==> src/rtl/onoc_token_client.sv <==
`default_nettype none
// +----------------------------------------------------------------------+
// | onoc_token_client: per-node ONoC transmit agent (FIFO + token FSM)   |
// | Rev 1.0                                                              |
// +----------------------------------------------------------------------+
module onoc_token_client #(
   parameter int DATA_W    = 32,
   parameter int DEPTH     = 8,
   parameter int MAX_BURST = 4
) (
   input  logic                     clk,
   input  logic                     rst,
   input  logic                     in_valid,
   input  logic [DATA_W-1:0]        in_data,
   output logic                     in_ready,
   input  logic                     grant,
   output logic                     request,
   output logic                     done,
   output logic                     tx_valid,
   output logic [DATA_W-1:0]        tx_data,
   input  logic                     tx_ready,
   output logic [$clog2(DEPTH):0]   occupancy
);

   localparam int AW = $clog2(DEPTH);
   localparam int CW = $clog2(MAX_BURST + 1);
   localparam logic [CW-1:0] BURST_LAST = CW'(MAX_BURST - 1);
   localparam logic [CW-1:0] BURST_MAX  = CW'(MAX_BURST);
   localparam logic [AW:0]   OCC_ONE    = (AW+1)'(1);

   typedef enum logic [1:0] {
      IDLE    = 2'd0,
      TX      = 2'd1,
      RELEASE = 2'd2
   } state_t;

   state_t              state_q, state_d;
   logic [AW:0]         wr_ptr_q, wr_ptr_d;
   logic [AW:0]         rd_ptr_q, rd_ptr_d;
   logic [CW-1:0]       cnt_q, cnt_d;
   logic [DATA_W-1:0]   mem_q [DEPTH];
   logic [DATA_W-1:0]   mem_d [DEPTH];

   logic full, empty, enq, deq, drain;

   // Extra pointer bit distinguishes full from empty when the indices match
   assign empty     = (wr_ptr_q == rd_ptr_q);
   assign full      = (wr_ptr_q[AW] != rd_ptr_q[AW]) &&
                      (wr_ptr_q[AW-1:0] == rd_ptr_q[AW-1:0]);
   assign occupancy = wr_ptr_q - rd_ptr_q;
   assign in_ready  = !full;
   assign request   = !empty;
   assign enq       = in_valid && !full;
   assign deq       = tx_valid && tx_ready;
   assign drain     = (occupancy == OCC_ONE) && !enq;
   assign tx_data   = mem_q[rd_ptr_q[AW-1:0]];

   always_comb begin
      wr_ptr_d = wr_ptr_q;
      rd_ptr_d = rd_ptr_q;
      mem_d    = mem_q;
      if (enq) begin
         mem_d[wr_ptr_q[AW-1:0]] = in_data;
         wr_ptr_d                = wr_ptr_q + 1'b1;
      end
      if (deq) begin
         rd_ptr_d = rd_ptr_q + 1'b1;
      end
   end

   always_comb begin
      state_d  = state_q;
      cnt_d    = cnt_q;
      done     = 1'b0;
      tx_valid = 1'b0;
      case (state_q)
         IDLE: begin
            if (grant) begin
               cnt_d   = '0;
               state_d = empty ? RELEASE : TX;
            end
         end
         TX: begin
            // Losing grant mid-burst withdraws the beat this very cycle
            if (!grant) begin
               state_d = IDLE;
            end else begin
               tx_valid = 1'b1;
               if (tx_ready) begin
                  if (cnt_q != BURST_MAX) begin
                     cnt_d = cnt_q + 1'b1;
                  end
                  if ((cnt_q == BURST_LAST) || drain) begin
                     state_d = RELEASE;
                  end
               end
            end
         end
         RELEASE: begin
            done    = 1'b1;
            state_d = IDLE;
         end
         default: begin
            state_d = IDLE;
         end
      endcase
   end

   always_ff @(posedge clk) begin
      if (rst) begin
         state_q  <= IDLE;
         wr_ptr_q <= '0;
         rd_ptr_q <= '0;
         cnt_q    <= '0;
      end else begin
         state_q  <= state_d;
         wr_ptr_q <= wr_ptr_d;
         rd_ptr_q <= rd_ptr_d;
         cnt_q    <= cnt_d;
      end
   end

   always_ff @(posedge clk) begin
      mem_q <= mem_d;
   end

endmodule
`default_nettype wire

==> config.mk <==
export PLATFORM = ihp-sg13g2
export DESIGN_NAME = onoc_token_client
export DESIGN_NICKNAME = d
export VERILOG_FILES = /design/src/rtl/onoc_token_client.sv
export SDC_FILE = /design/constraint.sdc
export NUM_CORES = 1
export LEC_CHECK = 0
export BUFFER_PORTS_ARGS = -buffer_cell sg13g2_buf_2
export CELL_PAD_IN_SITES_DETAIL_PLACEMENT = 1
export CELL_PAD_IN_SITES_GLOBAL_PLACEMENT = 1
export CORE_MARGIN = 18
export CORE_UTILIZATION = 42
export DETAILED_ROUTE_END_ITERATION = 8
export PLACE_DENSITY_LB_ADDON = 0.1
export SYNTH_ARGS = -nofsm -noshare
export SYNTH_HDL_FRONTEND = slang
export SYNTH_SLANG_ARGS = --single-unit
==> constraint.sdc <==
create_clock -name clk -period 3 [get_ports clk]
set_input_delay 0 -clock clk [delete_from_list [all_inputs] [get_ports clk]]
set_output_delay 0 -clock clk [all_outputs]
set_load 0.1 [all_outputs]
# Word-level counts from Yosys, hierarchy flattened
# Cells that the tools add are included.
[word_totals]
reg_bits = 269
out_inout_bits = 40
elab_cells = 68
[op_classes]
add_sub_neg = 4
magnitude_cmp = 3
n_eq_ne = 14
mux = 20
n_bitwise = 2
n_reduce_logical = 13
[ops]
columns = ["operator", "count"]
rows = [
  ["bitwise mux 256 bit", 1],
  ["binary-select mux 32 bit (select 3 bit)", 1],
  ["demux 32 bit (select 3 bit)", 1],
  ["2-to-1 mux 32 bit", 3],
  ["2-to-1 mux 3 bit", 4],
  ["2-to-1 mux 2 bit", 5],
  ["!= test 3 bit (second input constant)", 3],
  ["adder 4 x 1 -> 4 bit (second input constant)", 2],
  ["greater-or-equal comparator 4 bit (second input constant)", 2],
  ["!= test 2 bit (second input constant)", 4],
  ["NOT 3 -> 4 bit", 2],
  ["one-hot mux 3 bit (2 select lines)", 1],
  ["logical AND 1 bit", 5],
  ["AND reduction 5 bit", 1],
  ["== test 4 x 1 -> 1 bit (second input constant)", 1],
  ["== test 4 bit", 1],
  ["less-than comparator 4 x 1 -> 1 bit (second input constant)", 1],
  ["one-hot mux 2 bit (2 select lines)", 1],
  ["subtractor 4 bit", 1],
  ["adder 3 x 1 -> 3 bit (second input constant)", 1],
  ["== test 3 x 2 -> 1 bit (second input constant)", 1],
  ["== test 3 bit", 1],
  ["zero test 1 bit", 3],
  ["2-to-1 mux 1 bit", 3],
  ["7 further kinds", 7],
]

# Logic depth before layout (Yosys ltp)
# Gate-level depths: netlist (run 1).
[logic_depth]
depth_word = 11
ltp_mapped = 8

# Worst setup path after synthesis (run 1)
# Ideal clock, no wire load.
[synth_path]
path_kind = "reg2reg"
startpoint = "register wr_ptr_q[0]"
endpoint = "register mem_q[129] (netlist bit)"
arrival_time_ps = 2136
t_required_ps = 2878
slack_ps = 741
path_stages_with_launch = 9
n_path_buf = 2
path_cell_list = "dfrbpq_1 buf_8 xor2_1 nor4_2 inv_4 nand4_1 nor2_2 buf_8 mux2_1"
[synth_between]
elab_cells_between_ends = 11
cone_classes = "2 x order compare; 1 x eq/ne; 3 x mux; 1 x bitwise; 4 x reduce/logical"
[synth_lines]
columns = ["item", "line", "text"]
rows = [
  ["start: declaration", "38", "logic [AW:0] wr_ptr_q, wr_ptr_d;"],
  ["start signal: assignment", "117", "wr_ptr_q <= wr_ptr_d;"],
  ["== test 3 bit", "49", "(wr_ptr_q[AW-1:0] == rd_ptr_q[AW-1:0]);"],
  ["logical AND 1 bit", "48", "assign full = (wr_ptr_q[AW] != rd_ptr_q[AW]) &&"],
  ["zero test 1 bit", "-", ""],
  ["named net in_ready", "15", "output logic in_ready,"],
  ["logical AND 1 bit", "53", "assign enq = in_valid && !full;"],
  ["end signal: assignment", "124", "mem_q <= mem_d;"],
  ["end: declaration", "41", "logic [DATA_W-1:0] mem_q [DEPTH];"],
]
# The timed path passes the listed nets, and every way through them passes these cells.
# A chain may end at the register's enable or synchronous reset.

# Worst setup path in the final report (run 1)
[layout_path]
startpoint = "register rd_ptr_q[0]"
endpoint = "output tx_data[12]"
[layout_between]
elab_chain_len = 4
[layout_lines]
columns = ["item", "line", "text"]
rows = [
  ["start: declaration", "39", "logic [AW:0] rd_ptr_q, rd_ptr_d;"],
  ["start signal: assignment", "118", "rd_ptr_q <= rd_ptr_d;"],
  ["NOT 3 -> 4 bit (implied by the code)", "56", "assign tx_data = mem_q[rd_ptr_q[AW-1:0]];"],
  ["binary-select mux 32 bit (select 3 bit)", "56", ""],
  ["2-to-1 mux 32 bit (implied by the code) (2 in a row)", "56", ""],
  ["end: declaration", "20", "output logic [DATA_W-1:0] tx_data,"],
]
# Every way passes these cells. The select of a mux whose other input is x is not followed.

==> results.cfg, run 1 <==
[detailed_routing]
remaining_design_rule_violation_count = 0
routedLengthmetal2_mm = 20.86
detailroute.wirelength.metal3_mm = 19.46
metal4_length_um = 71
firstDrtPassIters = 4
vias_per_cell = 5.690
detailroute.via_count = 6908
postRouteAntennaNets = 0
drtIter0Drc = 231
finalWirelength_mm = 40.39
post_drt_wl_per_cell_um = 33.27

[cts]
ctsHtreeMaxLevel = 3
cts-buffers-inserted = 43
clk_latency_ns = 0.31
cts_tree = built
clkSinkCount = 269
cts_max_path_buffers = 3
clock_tree.root_cell = sg13g2_buf_8
cts.reportedPaths.clkPinSlew_ns = 0.03

[floorplan]
io_pins = 77
initial_utilization_pct = 42.64
placeableCoreArea_um2 = 53790
die-width_um = 269.7
fp.dieArea_um2 = 72720
tapCellCount = 0
die_y_um = 269.7
rows = 61

[critical_path]
endpoint_kind = output port
regToRegSetupSlack_ns = 0.89
worst_ep_arrival_time_ns = 2.41
worstSetupStartpointType = register
worst_path_largest_cell_delay_ns = 0.43
cp_data_required_time_ns = 3.00
reg2reg_to = mem_q[6]
cp.buffers_inverters = 4
critical_path.top_delay_family = buffers and inverters
critPathMaxFanout = 8
cp_slowest_cell = sg13g2_buf_1
path_cells = buf_1, buf_1, buf_1, mux4_1, mux2_1, buf_2
reg_to_reg_critical_path_startpoint = rd_ptr_q[0]
worst_path_most_repeated_cell = sg13g2_buf_1
timing_worst_setup_path_type = reg2out
r2r.worst_path.cells = 5

[power_and_ir_drop]
power_density_nw_per_um2 = 383.5
power.leakage_nw = 1740
vdd.ir_drop.worst_mv = 3.647

[global_route]
grt_max_degree = 9
antenna_found_initial = 0
globalRoute.totalOverflow = 0
grt_first_pass_wirelength_mm = 61.60
globalRouteTotalUtil_pct = 7.383
number_of_global_route_vias_before_repair = 8024

[cells_and_area]
nNetsFinal = 1246
num-fill-cells = 3115
post_route_cells_drive_above_1_share_pct = 11.20
final_core_util_pct = 51.35
synthToLayoutAreaGrowth_pct = 20.43
regArea_um2 = 13180
multi_input_comb_area_um2 = 8655
ant_diodes = 0

[place]
dp_hpwl_mm = 28.67
placement.io_buffers = 76
last_weighted_congestion_value_of_the_routability_driven_placer = 0.4734

[logic_synthesis]
synthesis.area_per_instance_um2 = 28.49
count_of_state_elements_after_synthesis = 269
dominantRegCellSynth = sg13g2_dfrbpq_1
synth.cell_area_um2 = 22930
synthCells = 805
synth.yosys.seq_area_share_pct = 57.46
yosys_warnings = 1
yosysUniqueCellTypes = 32

[min_path]
min_from = rst
hold_path_depth = 3
min_delay_worst_endpoint = cnt_q[1]
min-delay-path-class = in2reg

[status]
run_status = finished clean

[sta]
rsz_0062_raised_after_global_routing = no
fin_worst_skew_ns = 0.01017
maxClockFrequency_mhz = 414.1
finalSetupViolCount = 0
finalHoldWorstSlack_ns = 0.2337
post-route-period-util_pct = 80.49
worst-slew-pin-transition_ns = 0.8023
timing_hold_violations_final = 0
setup_total_negative_slack_ns = 0
post-route-min-period_ns = 2.415
drv_fanout = 0
relSlewSlack_pct = 68.00
finalMaxSlewViolations = 0

[job]
max_cap_violations = 0
[synth_stat cells (4+ instances only)]
| master | instances | area [um2] |
|---|---|---|
| sg13g2_mux2_1 | 289 | 5244 |
| sg13g2_dfrbpq_1 | 269 | 13180 |
| sg13g2_mux4_1 | 64 | 2439 |
| sg13g2_buf_1 | 52 | 377.4 |
| sg13g2_buf_8 | 25 | 589.7 |
| sg13g2_nor2_1 | 12 | 87.09 |
| sg13g2_xor2_1 | 9 | 130.6 |
| sg13g2_nand2_1 | 8 | 58.06 |
| sg13g2_a21oi_1 | 7 | 63.50 |
| sg13g2_nand2b_1 | 7 | 63.50 |
| sg13g2_nor2b_1 | 7 | 63.50 |
| sg13g2_xnor2_1 | 7 | 101.6 |
| sg13g2_o21ai_1 | 6 | 54.43 |
| sg13g2_buf_2 | 5 | 45.36 |
| sg13g2_inv_1 | 5 | 27.22 |
| sg13g2_nand3_1 | 4 | 36.29 |
| sg13g2_nor4_2 | 4 | 87.09 |
[where the power goes]
group,internal [mW],total (mW),switching (mW)
clock network,2.17,3.28,1.10
logic,0.637,1.31,0.673
registers,5.76,6.00,0.239
[tightest hold or removal path: stages]
cell and delay [ns]:
sg13g2_dlygate4sd3_1 0.34, sg13g2_buf_2 0.11, sg13g2_a21oi_1 0.04
[state kept, by name (all words and copies together), names as in the netlist]
signal,cells
cnt_q,3
mem_q,256
rd_ptr_q,4
state_q,2
wr_ptr_q,4
[placed cells by master (no fill, tap or decap), types with 2 or more instances in the layout]
master and instances:
sg13g2_nor2_1 12, sg13g2_a21oi_1 7, sg13g2_nor2b_1 7, sg13g2_nor2_2 3, sg13g2_buf_1 62, sg13g2_nor4_1 3, sg13g2_xor2_1 9, sg13g2_or4_1 2
sg13g2_xnor2_1 7, sg13g2_nand4_1 2, sg13g2_nor4_2 4, sg13g2_buf_2 78, sg13g2_nor3_1 2, sg13g2_mux2_1 289, sg13g2_inv_1 5, sg13g2_o21ai_1 6
sg13g2_dfrbpq_1 269, sg13g2_nand3b_1 2, sg13g2_nand2_1 8, sg13g2_nand3_1 4, sg13g2_dlygate4sd3_1 36, sg13g2_buf_16 40, sg13g2_nand2b_1 7, sg13g2_tiehi 269
sg13g2_buf_8 10, sg13g2_mux4_1 64
[how the worst max path moves through the flow]
stage | startpoint | to | slack, ns | cells past startpoint
3_3_place_gp | rd_ptr_q[0] | tx_data[3] | 0.92 | 6
4_1_cts | rd_ptr_q[0] | tx_data[12] | 0.54 | 6
6_report | rd_ptr_q[0] | tx_data[12] | 0.59 | 6
2_1_floorplan | wr_ptr_q[0] | mem_q[129] | 0.74 | 8
5_1_grt | rd_ptr_q[0] | tx_data[12] | 0.43 | 6
3_5_place_dp | rd_ptr_q[0] | mem_q[6] | 0.82 | 5
[cell type report]
type | instances | share of cell area [%]
Tie cell | 269 | 7.069
Multi-Input combinational cell | 444 | 31.34
Clock buffer | 50 | 7.423
Timing Repair Buffer | 176 | 6.320
Sequential cell | 269 | 47.71
Inverter | 6 | 0.1380
[routing by layer]
metal / up-vias / GRT usage (%) / share of wire [%]
Metal2: 3120 / 16.87 / 52
Metal5: - / 0 / 0
Metal1: 3774 / - / -
Metal4: 0 / 0 / 0.18
Metal3: 14 / 13.01 / 48
[per-stage QoR]
step | area, um2 | setup WS [ns] | total power, mW | cells
5_1_grt | 27620 | 0.4307 | 10.93 | 1214
2_1_floorplan | 24880 | 0.7415 | 7.045 | 1073
3_3_place_gp | 24980 | 0.9174 | 7.319 | 1128
6_report | 27620 | 0.5854 | 10.59 | 1214
4_1_cts | 27620 | 0.5427 | 10.66 | 1214
3_5_place_dp | 24980 | 0.8165 | 7.338 | 1128
[kinds of logic after synthesis]
| group | after synthesis | share of synthesized area [%] |
|---|---|---|
| compound gates | 15 | 0.6169 |
| xor+xnor | 16 | 1.013 |
| simple gates | 60 | 2.611 |
| mux | 353 | 33.50 |
| flops | 269 | 57.46 |
| other cells | 1 | 0.03165 |
| buf+inv | 91 | 4.771 |
[timing repair]
| action | CTS | global route |
|---|---|---|
| setup buffers | 0 | 0 |
| resized for setup | 0 | 0 |
| hold endpoints to repair | 263 | 0 |
| hold buffers | 36 | 0 |
No activity file was read; power rests on OpenSTA's default activity.
==> inputs of run 2 (changes only) <==
- clock period: 3 -> 2.48 ns (I/O delays scaled with it)
==> run 2 against run 1 <==
Flip-flop and latch count unchanged. Utilization up 0.14 points. Clock power up 20%. Die area unchanged. Critical path depth up 2. First-iteration DRC count down 17%. Non-clock buffer count up 4. Critical path type unchanged.
==> results.cfg, run 2 (same netlist as run 1, synthesis figures left out) <==
[status]
run_status = finished clean

[floorplan]
placeableCoreArea_um2 = 53790
tapCellCount = 0
fp.dieArea_um2 = 72720
die-width_um = 269.7
initial_utilization_pct = 42.64
die_y_um = 269.7
io_pins = 77
rows = 61

[critical_path]
critPathMaxFanout = 8
worstSetupStartpointType = register
cp_data_required_time_ns = 2.48
worst_ep_arrival_time_ns = 2.29
endpoint_kind = output port
worst_path_most_repeated_cell = sg13g2_buf_1
path_cells = buf_1, buf_1, buf_1, buf_1, buf_1, mux4_1, mux2_1, buf_2
timing_worst_setup_path_type = reg2out
cp.buffers_inverters = 6
worst_path_largest_cell_delay_ns = 0.29
critical_path.top_delay_family = buffers and inverters
cp_slowest_cell = sg13g2_buf_1

[cells_and_area]
layout.cells.most_common = sg13g2_mux2_1
registers.top_by_ff_count = mem_q
final_cell_mix = 289 x sg13g2_mux2_1, 269 x sg13g2_dfrbpq_1, 269 x sg13g2_tiehi, 84 x sg13g2_buf_2, 64 x sg13g2_mux4_1
layout_top_registers = mem_q: 256 flops, rd_ptr_q: 4 flops, wr_ptr_q: 4 flops
num-fill-cells = 3083
nNetsFinal = 1250
largest_reg_flops = 256
stdcell_count = 1218
ant_diodes = 0
post_route_cells_drive_above_1_share_pct = 11.99
synthToLayoutAreaGrowth_pct = 20.77

[sta]
worst-slew-pin-transition_ns = 0.5856
fin_worst_skew_ns = 0.009930
finalSetupViolCount = 0
timing_hold_violations_final = 0
post-route-period-util_pct = 92.37
setup_total_negative_slack_ns = 0
relSlewSlack_pct = 76.64
maxClockFrequency_mhz = 436.5
drv_fanout = 0
post-route-min-period_ns = 2.291
finalMaxSlewViolations = 0
rsz_0062_raised_after_global_routing = no

[place]
placement.io_buffers = 76
last_weighted_congestion_value_of_the_routability_driven_placer = 0.4733
dp_hpwl_mm = 28.91
place.detailed.instances = 1132

[cts]
cts_tree = built
cts-buffers-inserted = 43
clk_latency_ns = 0.31
clock_tree.root_cell = sg13g2_buf_8
ctsHtreeMaxLevel = 3
cts_max_path_buffers = 3
cts.reportedPaths.clkPinSlew_ns = 0.03
clkSinkCount = 269

[detailed_routing]
vias_per_cell = 5.683
metal4_length_um = 55
highest_layer = Metal4
detailroute.wirelength.metal3_mm = 18.73
finalWirelength_mm = 40.29
postRouteAntennaNets = 0
remaining_design_rule_violation_count = 0
post_drt_wl_per_cell_um = 33.07
routedLengthmetal2_mm = 21.50
firstDrtPassIters = 4
drtIter0Drc = 191
detailroute.via_count = 6922

[power_and_ir_drop]
power_frac_clock_pct = 30.9
p_sw_mw = 2.424
internal_power_mw = 10.37
power_density_nw_per_um2 = 462.1
power.leakage_nw = 1742
power.combinational.fraction_pct = 12.4
p_seq_share_pct = 56.7
vdd.ir_drop.worst_mv = 7.654
p_sw_share_pct = 18.94

[global_route]
globalRouteTotalUtil_pct = 7.329
antenna_found_initial = 0
globalRoute.totalOverflow = 0
grt_first_pass_wirelength_mm = 61.42
number_of_global_route_vias_before_repair = 8149
grt_max_degree = 9

[min_path]
min-delay-path-class = in2reg

[job]
max_cap_violations = 0
-- run 2: stage by stage --
| step | hold slack (ns) | total power, mW | setup WS [ns] | cell area, um2 | utilization, % |
|---|---|---|---|---|---|
| floorplan | 0.1436 | 8.522 | 0.2215 | 24880 | - |
| global placement | 0.2003 | 8.850 | 0.4897 | 25060 | 46.58 |
| detailed placement | 0.2039 | 8.875 | 0.4322 | 25060 | 46.58 |
| CTS | 0.2244 | 12.88 | 0.09902 | 27700 | 51.49 |
| global route | 0.2253 | 13.21 | 0.01400 | 27700 | 51.49 |
| finish | 0.2362 | 12.80 | 0.1892 | 27700 | 51.49 |
-- run 2: final timing paths --
kind	startpoint	to	slack [ns]	depth (start not counted)
max	rd_ptr_q[1]	tx_data[18]	0.19	8
min	rst	cnt_q[0]	0.24	3
max reg2reg	rd_ptr_q[0]	mem_q[45]	0.53	7
min reg2reg	mem_q[80]	mem_q[80]	0.31	1
-- run 2: worst min-delay path, cell delays in order --
cell,delay (ns)
sg13g2_dlygate4sd3_1,0.34
sg13g2_buf_2,0.12
sg13g2_a21oi_1,0.04
-- run 2: metal layers --
metal	GRT usage (%)	vias up
Metal3	12.52	12
Metal5	0	-
Metal1	-	3778
Metal4	0	0
Metal2	17.25	3132
-- run 2: final cells by class --
cell class	count	area [um2]	share of cell area [%]
flip-flops and latches	269	13180	47.58
clock buffers	50	2050	7.403
repair buffers	180	1823	6.584
inverters	6	38.10	0.1376
tie cells	269	1952	7.049
multi-input cells	444	8655	31.25
-- run 2: power groups by stage --
stage                     Clock (mW)  Sequential, mW  Combinational, mW
final                           3.95            7.26               1.59
after global routing            4.17            7.33               1.70
after CTS                       4.01            7.27               1.60
after detailed placement           0            7.32               1.56
after global placement             0            7.31               1.54
after floorplan                    0            7.19               1.34
-- run 2: what timing repair did --
action / CTS / global route
hold endpoints to repair: 262 / 0
endpoints found under the setup margin: 0 / 2
hold buffers: 36 / 0
gates resized for setup: 0 / 1
setup buffers: 0 / 0
==> inputs of run 3 (changes only) <==
- MAX_ROUTING_LAYER: not set -> Metal4
- clock period: 2.48 -> 2.4 ns (I/O delays scaled with it)
==> run 3 against run 2 <==
Die area did not move. Largest cell class unchanged. Clock power up 3%. Sequential power grew 3.2%. Critical path depth down 2. Sequential share of layout area about the same. Via count rose by 0.52%. Final cell count up 0.25%. Design area is essentially flat. Register-to-register slack better by 0.04 ns. Total power grew 3.2%. Largest power group unchanged. Wire length shrank 1.7%. Global-route usage increased by 2.7 points.
==> results.cfg, run 3 (same netlist as run 1, synthesis figures left out) <==
[global_route]
grt_first_pass_wirelength_mm = 60.91
globalRouteTotalUtil_pct = 9.984
globalRoute.totalOverflow = 0
antenna_found_initial = 0
grt_max_degree = 9
number_of_global_route_vias_before_repair = 8240

[detailed_routing]
metal4_length_um = 0
drtIter0Drc = 211
postRouteAntennaNets = 0
routedLengthmetal2_mm = 21.11
post_drt_wl_per_cell_um = 32.44
finalWirelength_mm = 39.61
detailroute.wirelength.metal3_mm = 18.49
highest_layer = Metal3
vias_per_cell = 5.699
detailroute.via_count = 6958
firstDrtPassIters = 4
remaining_design_rule_violation_count = 0

[power_and_ir_drop]
vdd.ir_drop.worst_mv = 5.950
power_density_nw_per_um2 = 476.7
power.leakage_nw = 1740
design_power_total_mw = 13.21

[sta]
post-route-min-period_ns = 2.089
maxClockFrequency_mhz = 478.7
rsz_0062_raised_after_global_routing = no
setup_total_negative_slack_ns = 0
finalSetupViolCount = 0
finalMaxSlewViolations = 0
fin_worst_skew_ns = 0.009155
post-route-period-util_pct = 87.05
timing_hold_violations_final = 0
drv_fanout = 0
relSlewSlack_pct = 78.24
worst-slew-pin-transition_ns = 0.5457

[floorplan]
fp.dieArea_um2 = 72720
io_pins = 77
tapCellCount = 0
die_y_um = 269.7
rows = 61
die-width_um = 269.7
initial_utilization_pct = 42.64
placeableCoreArea_um2 = 53790

[place]
last_weighted_congestion_value_of_the_routability_driven_placer = 0.5921
dp_hpwl_mm = 28.35
placement.io_buffers = 76

[critical_path]
endpoint_kind = output port
worst_path_largest_cell_delay_ns = 0.34
timing_worst_setup_path_type = reg2out
critPathMaxFanout = 8
setup.worst_path.start = rd_ptr_q[0]
worst_ep_arrival_time_ns = 2.09
worstSetupStartpointType = register
path_cells = buf_1, buf_2, buf_1, mux4_1, mux2_1, buf_2
cp_slowest_cell = sg13g2_buf_1
reg_to_reg_critical_path_startpoint = rd_ptr_q[0]
cp_data_required_time_ns = 2.40
cp.buffers_inverters = 4
critical_path.top_delay_family = buffers and inverters

[job]
max_cap_violations = 0

[cts]
clkSinkCount = 269
clk_latency_ns = 0.31
post-cts-setup-buffer-count = 0
cts_max_path_buffers = 3
cts_tree = built
ctsHtreeMaxLevel = 3
cts.reportedPaths.clkPinSlew_ns = 0.03
cts-buffers-inserted = 43
clock_tree.root_cell = sg13g2_buf_8

[cells_and_area]
synthToLayoutAreaGrowth_pct = 20.81
ant_diodes = 0
nNetsFinal = 1253
layout.cells.most_common = sg13g2_mux2_1
post_route_cells_drive_above_1_share_pct = 11.88
registers.top_by_ff_count = mem_q
layout_top_registers = mem_q: 256 flops, rd_ptr_q: 4 flops, wr_ptr_q: 4 flops
final_cell_mix = 289 x sg13g2_mux2_1, 269 x sg13g2_dfrbpq_1, 269 x sg13g2_tiehi, 85 x sg13g2_buf_2, 64 x sg13g2_mux4_1
largest_reg_flops = 256

[status]
run_status = finished clean

[min_path]
min-delay-path-class = in2reg
min_from = rst
## run 3: changes by cell type in the layout (fill, tap and decap cells not counted), sizes merged
cell	delta
buf	+3
## run 3: area by class of cell
class | instances | area, um2
Tie cell | 269 | 1952
Clock buffer | 50 | 2050
Inverter | 6 | 38.10
Fill cell | 3101 | 26080
Timing Repair Buffer | 183 | 1833
Sequential cell | 269 | 13180
Multi-Input combinational cell | 444 | 8655
## run 3: what timing repair did
action | in CTS | in global routing
endpoints found under the hold margin | 263 | 0
hold buffers | 36 | 0
resized for setup | 0 | 0
## run 3: path summary, 6_finish.rpt
kind                 endpoint  cells past startpoint  slack, ns
hold reg to reg     mem_q[59]                      1       0.32
hold / removal       cnt_q[0]                      3       0.22
setup reg to reg    mem_q[98]                      5       0.57
setup / recovery  tx_data[27]                      6       0.31
## run 3: power breakdown
part / internal [mW] / switching, mW
combinational: 0.796 / 0.842
sequential: 7.21 / 0.284
clock: 2.72 / 1.36
## run 3: tightest hold or removal path, cell delays in order
cell and delay (ns):
sg13g2_dlygate4sd3_1 0.34, sg13g2_buf_2 0.11, sg13g2_a21oi_1 0.04
## run 3: per-layer routing
layer	GRT usage [%]	up-vias
Metal2	16.92	3176
Metal1	-	3782
Metal4	0	0
Metal5	-	-
Metal3	12.39	0
## run 3: per-stage QoR
stage               instances  util (%)  hold slack (ns)  setup slack (ns)  area [um2]
floorplan                1073         -           0.1436            0.1415       24880
global placement         1135     46.60           0.1798            0.5594       25070
detailed placement       1135     46.60           0.1807            0.5178       25070
CTS                      1221     51.51           0.1998            0.2366       27710
global route             1221     51.51           0.2046            0.1377       27710
finish                   1221     51.51           0.2222            0.3109       27710
